--- config.mk ---
export PLATFORM = asap7
export DESIGN_NAME = hazard_ctrl
export DESIGN_NICKNAME = d
export VERILOG_FILES = /design/src/rtl/hazard_ctrl_pkg.sv /design/src/rtl/hazard_ctrl_lu_detect.sv /design/src/rtl/hazard_ctrl.sv
export SDC_FILE = /design/constraint.sdc
export NUM_CORES = 1
export LEC_CHECK = 0
export BUFFER_PORTS_ARGS = -buffer_cell BUFx2_ASAP7_75t_R
export CELL_PAD_IN_SITES_DETAIL_PLACEMENT = 1
export CELL_PAD_IN_SITES_GLOBAL_PLACEMENT = 2
export CORE_MARGIN = 2
export CORE_UTILIZATION = 30
export CORNER = BC
export CTS_CLUSTER_SIZE = 14
export DETAILED_ROUTE_END_ITERATION = 10
export GPL_ROUTABILITY_DRIVEN = 1
export HOLD_SLACK_MARGIN = 6.0
export PLACE_DENSITY = 0.84
export SYNTH_ARGS = -nofsm -noshare
export SYNTH_HDL_FRONTEND = slang
export SYNTH_SLANG_ARGS = --single-unit
--- constraint.sdc ---
# times in ps, capacitances in fF
create_clock -name Clk -period 200 [get_ports Clk]
set_input_delay 20 -clock Clk [delete_from_list [all_inputs] [get_ports Clk]]
set_output_delay 20 -clock Clk [all_outputs]
set_load 10 [all_outputs]
--- src/rtl/hazard_ctrl_pkg.sv ---
// hazard_ctrl_pkg
//   Shared definitions for the pipeline hazard controller: FSM state
//   encodings, the hard-wired zero register index, the performance counter
//   width and a helper that turns a cycle count into a down-counter preload.
package hazard_ctrl_pkg;

  // FSM state encodings (2 bits)
  localparam logic [1:0] HZ_RUN   = 2'd0;
  localparam logic [1:0] HZ_STALL = 2'd1;
  localparam logic [1:0] HZ_FLUSH = 2'd2;

  // Register $0 is hard-wired to zero, so a load targeting it never hazards
  localparam logic [4:0] REG_ZERO = 5'd0;

  // Performance counter width
  localparam int CNT_W = 32;

  // Width of the remaining-cycles down-counter
  localparam int REM_W = 8;

  // The first hazard cycle is spent in RUN and the last one is the cycle in
  // which the counter reads zero, so a sequence of N cycles preloads N-2.
  function automatic logic [REM_W-1:0] cnt_load(input int cycles);
    return REM_W'(cycles - 2);
  endfunction

endpackage

--- src/rtl/hazard_ctrl_lu_detect.sv ---
// lu_detect
//   Combinational load-use comparator. Flags when the instruction in EX is a
//   load whose destination is read by the instruction in ID.
//   Ports:
//     ID_Rs, ID_Rt  in  5  source register selects of the ID instruction
//     ID_UsesRt     in  1  ID instruction actually reads rt
//     EX_MemR       in  1  EX instruction is a load
//     EX_Rt         in  5  load destination register
//     LoadUse       out 1  load-use hazard present
module lu_detect
  import hazard_ctrl_pkg::*;
(
  input  logic [4:0] ID_Rs,
  input  logic [4:0] ID_Rt,
  input  logic       ID_UsesRt,
  input  logic       EX_MemR,
  input  logic [4:0] EX_Rt,
  output logic       LoadUse
);

  logic w_dst_live;
  logic w_rs_hit;
  logic w_rt_hit;

  // A load into $0 produces nothing to wait for
  assign w_dst_live = (EX_Rt != REG_ZERO);
  assign w_rs_hit   = (EX_Rt == ID_Rs);
  // rt is only a true dependency when the ID instruction reads it
  assign w_rt_hit   = ID_UsesRt & (EX_Rt == ID_Rt);

  assign LoadUse = EX_MemR & w_dst_live & (w_rs_hit | w_rt_hit);

endmodule

--- src/rtl/hazard_ctrl.sv ---
// hazard_ctrl
//   Pipeline hazard controller at the control end of the ID/EX interface.
//   Detects load-use hazards and EX-stage redirects and drives the bubble,
//   PC / IF/ID write enables and the IF/ID flush, plus stall/flush counters.
//   Parameters:
//     LOAD_STALL   bubble cycles per load-use hazard (>=1)
//     FLUSH_CYCLES flush cycles per redirect (>=1)
//   Ports:
//     Clk, Rst        clock and synchronous active-high reset
//     ID_Rs, ID_Rt    register selects of the instruction in ID
//     ID_UsesRt       ID instruction reads rt
//     EX_MemR, EX_Rt  load flag / destination from the ID/EX register
//     BranchTaken     branch resolved taken in EX
//     Jump            jump in EX
//     Nop             bubble into ID/EX
//     PCWrite         PC update enable
//     IFIDWrite       IF/ID load enable
//     IFIDFlush       IF/ID clear
//     StallCnt        load-use stall cycles since reset
//     FlushCnt        redirect events since reset
module hazard_ctrl
  import hazard_ctrl_pkg::*;
#(
  parameter int LOAD_STALL   = 1,
  parameter int FLUSH_CYCLES = 1
) (
  input  logic             Clk,
  input  logic             Rst,
  input  logic [4:0]       ID_Rs,
  input  logic [4:0]       ID_Rt,
  input  logic             ID_UsesRt,
  input  logic             EX_MemR,
  input  logic [4:0]       EX_Rt,
  input  logic             BranchTaken,
  input  logic             Jump,
  output logic             Nop,
  output logic             PCWrite,
  output logic             IFIDWrite,
  output logic             IFIDFlush,
  output logic [CNT_W-1:0] StallCnt,
  output logic [CNT_W-1:0] FlushCnt
);

  logic [1:0]       r_state;
  logic [REM_W-1:0] r_cnt;
  logic [CNT_W-1:0] r_stall_cnt;
  logic [CNT_W-1:0] r_flush_cnt;

  logic [1:0]       w_state_next;
  logic [REM_W-1:0] w_cnt_next;
  logic             w_load_use;
  logic             w_redirect;

  lu_detect u_lu_detect (
    .ID_Rs     (ID_Rs),
    .ID_Rt     (ID_Rt),
    .ID_UsesRt (ID_UsesRt),
    .EX_MemR   (EX_MemR),
    .EX_Rt     (EX_Rt),
    .LoadUse   (w_load_use)
  );

  assign w_redirect = BranchTaken | Jump;

  // ---------------------------------------------------------------------------
  // Control outputs: combinational so the ID/EX register sees them on the
  // same edge that ends the hazard cycle. A redirect overrides everything
  // except reset, which holds the front end frozen with bubbles.
  // ---------------------------------------------------------------------------
  always_comb begin
    Nop       = 1'b0;
    PCWrite   = 1'b1;
    IFIDWrite = 1'b1;
    IFIDFlush = 1'b0;
    if (Rst) begin
      Nop       = 1'b1;
      PCWrite   = 1'b0;
      IFIDWrite = 1'b0;
      IFIDFlush = 1'b1;
    end else if (w_redirect) begin
      Nop       = 1'b1;
      IFIDFlush = 1'b1;
    end else begin
      case (r_state)
        HZ_STALL: begin
          Nop       = 1'b1;
          PCWrite   = 1'b0;
          IFIDWrite = 1'b0;
        end
        HZ_FLUSH: begin
          Nop       = 1'b1;
          IFIDFlush = 1'b1;
        end
        default: begin
          if (w_load_use) begin
            Nop       = 1'b1;
            PCWrite   = 1'b0;
            IFIDWrite = 1'b0;
          end
        end
      endcase
    end
  end

  // ---------------------------------------------------------------------------
  // Next state. The first cycle of every sequence is produced from RUN (or
  // from the interrupted state for a redirect), so only multi-cycle
  // sequences visit STALL/FLUSH.
  // ---------------------------------------------------------------------------
  always_comb begin
    w_state_next = HZ_RUN;
    w_cnt_next   = '0;
    if (w_redirect) begin
      // Also restarts a FLUSH in progress and aborts a STALL
      if (FLUSH_CYCLES > 1) begin
        w_state_next = HZ_FLUSH;
        w_cnt_next   = cnt_load(FLUSH_CYCLES);
      end
    end else begin
      case (r_state)
        HZ_STALL, HZ_FLUSH: begin
          if (r_cnt != '0) begin
            w_state_next = r_state;
            w_cnt_next   = r_cnt - 1'b1;
          end
        end
        default: begin
          if (w_load_use && (LOAD_STALL > 1)) begin
            w_state_next = HZ_STALL;
            w_cnt_next   = cnt_load(LOAD_STALL);
          end
        end
      endcase
    end
  end

  always_ff @(posedge Clk) begin
    if (Rst) begin
      r_state <= HZ_RUN;
      r_cnt   <= '0;
    end else begin
      r_state <= w_state_next;
      r_cnt   <= w_cnt_next;
    end
  end

  // ---------------------------------------------------------------------------
  // Performance counters; free-running with natural wrap.
  // A stall cycle is any non-reset cycle in which IF/ID is held.
  // ---------------------------------------------------------------------------
  always_ff @(posedge Clk) begin
    if (Rst) begin
      r_stall_cnt <= '0;
      r_flush_cnt <= '0;
    end else begin
      if (!IFIDWrite) begin
        r_stall_cnt <= r_stall_cnt + CNT_W'(1);
      end
      if (w_redirect) begin
        r_flush_cnt <= r_flush_cnt + CNT_W'(1);
      end
    end
  end

  assign StallCnt = r_stall_cnt;
  assign FlushCnt = r_flush_cnt;

endmodule

==> metrics.yaml <==
yosys:
  syn_inst: 407
  ys_warn_count: 1
  synth_area_per_cell_um2: 0.125
  yosysSeqAreaShare: 0.367
  synthDistinctLibCells: 30
  ys_ff_latch: 64
  syn_nets: 428
  syn_area_um2: 50.9
critical_path:
  reg2reg_to: "FlushCnt[31]$_SDFFE_PP0P_"
  path_cells: "OR5x1 > OR4x1 > OR3x1 > OR4x1 > XNOR2x1 > AND2x4"
  timing.rr.start: "FlushCnt[7]$_SDFFE_PP0P_"
  cp.buffers_inverters: 0
  cp_common_cell: "OR4x1"
  path_class: "reg2reg"
  worstRegToRegCells: 6
  required_ps: 245
  path_delay_family: "simple AND/OR/NAND/NOR gates"
  rrSetupSlack_ps: -9
  cp_slowest_cell: "DFFHQNx1"
  cp-end-kind: "flop"
  cp_max_fo: 4
  crit_arrival_ps: 254
  cp-start-kind: "flop"
  cpPeakStageDelay_ps: 39
drt:
  routed_via_density: 6.28
  drtIter0Drc: 64
  drt_first_pass_iters: 2
  drc: 0
  finalWirelength_um: 1410
  wl_m3_um: 702
  num_vias: 4315
  wl_m4_um: 143
  wl_m2_um: 525
  top_layer: "M5"
  wl_per_cell_um: 2.05
  postRouteAntennaNets: 0
floorplan:
  ios: 89
  die_y_um: 17.0
  die_area_um2: 290
  initial_core_util: 0.309
  coreArea_um2: 164
  num_rows: 47
  die_w_um: 17.0
sta:
  finalHoldViolCount: 0
  tightest_slew_ps: 58.5
  fin_crit_sh: 1.04
  relSlewSlack: 0.817
  min_period_ps: 209
  maxSlewViolCount: 0
  layout_setup_ws_ps: -8.63
  worst_clock_skew_ps: 2.94
  clock.fmax_mhz: 4790
  setup_viol: 7
  rsz0062_at_grt: "yes"
grt:
  grt_overflow: 0
  grt_pass1_vias: 4313
  grt_pass1_wl_um: 2160
  grt_max_degree: 31
  grt.total_usage: 0.0586
clocking:
  cts_root_buf: "BUFx4"
  numCtsBuffers: 9
  cts_max_path_buffers: 2
  clkLatencyLatePin_ps: 48
  cts_tree: "built"
  clkSinkCount: 64
  cts.clk_slew.worst_paths_ps: 18
  htree_levels: 3
pwr:
  p_total_mw: 0.976
  p_per_area_nw_per_um2: 14000
  vdd_ir_drop_max_mv: 4.30
  power_leakage_nw: 53.8
min_path:
  holdCritPathClass: "in2reg"
  min-delay-start: "Rst"
  hold_end: "StallCnt[30]$_SDFFE_PP0N_"
  worstHoldPathCells: 4
layout:
  fin_util: 0.425
  n_antenna_cell: 0
  num-fill-cells: 1093
  layout-drive-gt1-share: 0.523
  final_nets: 609
  stdcell_count: 687
  area_growth_pct: 37.4
placed_design:
  dp.cells: 656
  port_buffers: 88
  gp_congestion: 0.576
  dpl.hpwl_um: 1130
run_status:
  violations: "negative setup slack"
  status: "complete, but fails checks"
flow_run:
  maxCapViolations: 0
==> kinds of logic after synthesis <==
kind of cell,share of synthesized area
flip-flops,0.367
XOR/XNOR,0.124
AND/OR/NAND/NOR,0.339
AO/OA/AOI/OAI,0.0877
buffers and inverters,0.0834
==> stage by stage <==
step	hold slack, ps	instance area (um2)	setup slack (ps)	TNS, ps
after floorplan	31.4	51.0	-23.3	-199
after global placement	41.0	66.5	-7.19	-57.0
after detailed placement	40.7	66.5	-11.0	-100
after CTS	9.19	69.0	-7.49	-30.3
after global routing	8.37	69.9	-11.4	-68.7
final	10.8	69.9	-8.63	-25.2
==> layout by cell type (no fill, tap or decap), drive strengths merged <==
master  count
NAND2      12
DFFHQN     64
AND3       33
AO31        2
AOI21       4
NOR3        3
NOR2       12
OR4        20
AND2       35
OR5        12
BUF       197
OAI21      10
AOI211      1
XNOR2      39
OA21       11
AO21        8
OR2         9
OR3        26
INV        73
AND5        7
AND4       12
OA211       3
==> worst max path at each step <==
stage	start	cells past startpoint	to	slack [ps]
finish	FlushCnt[7]$_SDFFE_PP0P_	6	FlushCnt[31]$_SDFFE_PP0P_	-9
detailed placement	FlushCnt[8]$_SDFFE_PP0P_	6	FlushCnt[31]$_SDFFE_PP0P_	-11
CTS	FlushCnt[8]$_SDFFE_PP0P_	7	FlushCnt[12]$_SDFFE_PP0P_	-7
global placement	FlushCnt[8]$_SDFFE_PP0P_	7	FlushCnt[12]$_SDFFE_PP0P_	-7
floorplan	StallCnt[0]$_SDFFE_PP0N_	8	StallCnt[23]$_SDFFE_PP0N_	-23
global route	FlushCnt[8]$_SDFFE_PP0P_	7	FlushCnt[12]$_SDFFE_PP0P_	-11
==> Yosys cell counts <==
| master | count | area (um2) |
|---|---|---|
| OA211x2 | 3 | 0.350 |
| XNOR2x1 | 3 | 0.525 |
| AOI211x1 | 1 | 0.175 |
| OR3x1 | 24 | 2.10 |
| OR2x2 | 9 | 0.787 |
| AO31x2 | 2 | 0.467 |
| NOR3x1 | 3 | 0.481 |
| BUFx6f | 1 | 0.146 |
| INVx1 | 68 | 2.97 |
| AO21x1 | 7 | 0.612 |
| OR3x2 | 2 | 0.204 |
| AND5x1 | 7 | 0.816 |
| AND4x2 | 1 | 0.117 |
| BUFx2 | 13 | 0.948 |
| NAND2x1 | 12 | 1.05 |
| OAI21x1 | 10 | 1.17 |
| AND3x1 | 33 | 2.89 |
| AND2x2 | 34 | 2.97 |
| AOI21x1 | 4 | 0.467 |
| DFFHQNx1 | 64 | 18.7 |
| XNOR2x2 | 36 | 5.77 |
| OR5x1 | 12 | 1.40 |
| OR4x1 | 20 | 2.04 |
| AO21x2 | 1 | 0.102 |
| AND2x4 | 1 | 0.146 |
| NOR2x2 | 1 | 0.146 |
| AND4x1 | 11 | 1.12 |
| BUFx3 | 2 | 0.175 |
| OA21x2 | 11 | 1.12 |
| NOR2x1 | 11 | 0.962 |
==> power by group <==
| group | switching, mW | leakage, nW | internal (mW) |
|---|---|---|---|
| Clock | 0.207 | 1.55 | 0.202 |
| Sequential | 0.00125 | 10.6 | 0.483 |
| Combinational | 0.0435 | 41.6 | 0.0386 |
| Total | 0.252 | 53.8 | 0.724 |
==> state kept, by name, indices dropped and copies added (netlist names) <==
name / count
StallCnt: 32
FlushCnt: 32
==> routing by layer <==
| layer | vias up | track usage |
|---|---|---|
| M1 | 1725 | - |
| M2 | 2325 | 0.115 |
| M3 | 215 | 0.125 |
| M4 | 50 | 0.0305 |
| M5 | 0 | 0.0125 |
| M6 | 0 | 0 |
| M7 | - | 0 |
==> what timing repair did <==
action,CTS,global route
setup buffers,3,10
setup endpoints to repair,12,18
hold endpoints to repair,5,0
pin swaps,9,16
resized for setup,3,1
cloned,0,0
hold buffers,2,0
==> final cells by class <==
type	count	area, um2	share of cell area
clock buffer	11	1.47	0.0211
multi-input combinational	259	28.3	0.404
sequential	64	18.7	0.267
timing repair buffer	186	15.3	0.219
inverter	68	3.02	0.0432
clock inverter	5	0.437	0.00626
tap	94	2.74	0.0392
==> worst register-to-register path: stages, from the launching register on <==
cell and delay, ps:
DFFHQNx1 39, OR5x1 39, OR4x1 32, OR3x1 30, OR4x1 32, XNOR2x1 19, AND2x4 15
Note: power is estimated with default switching activity, not from simulation.
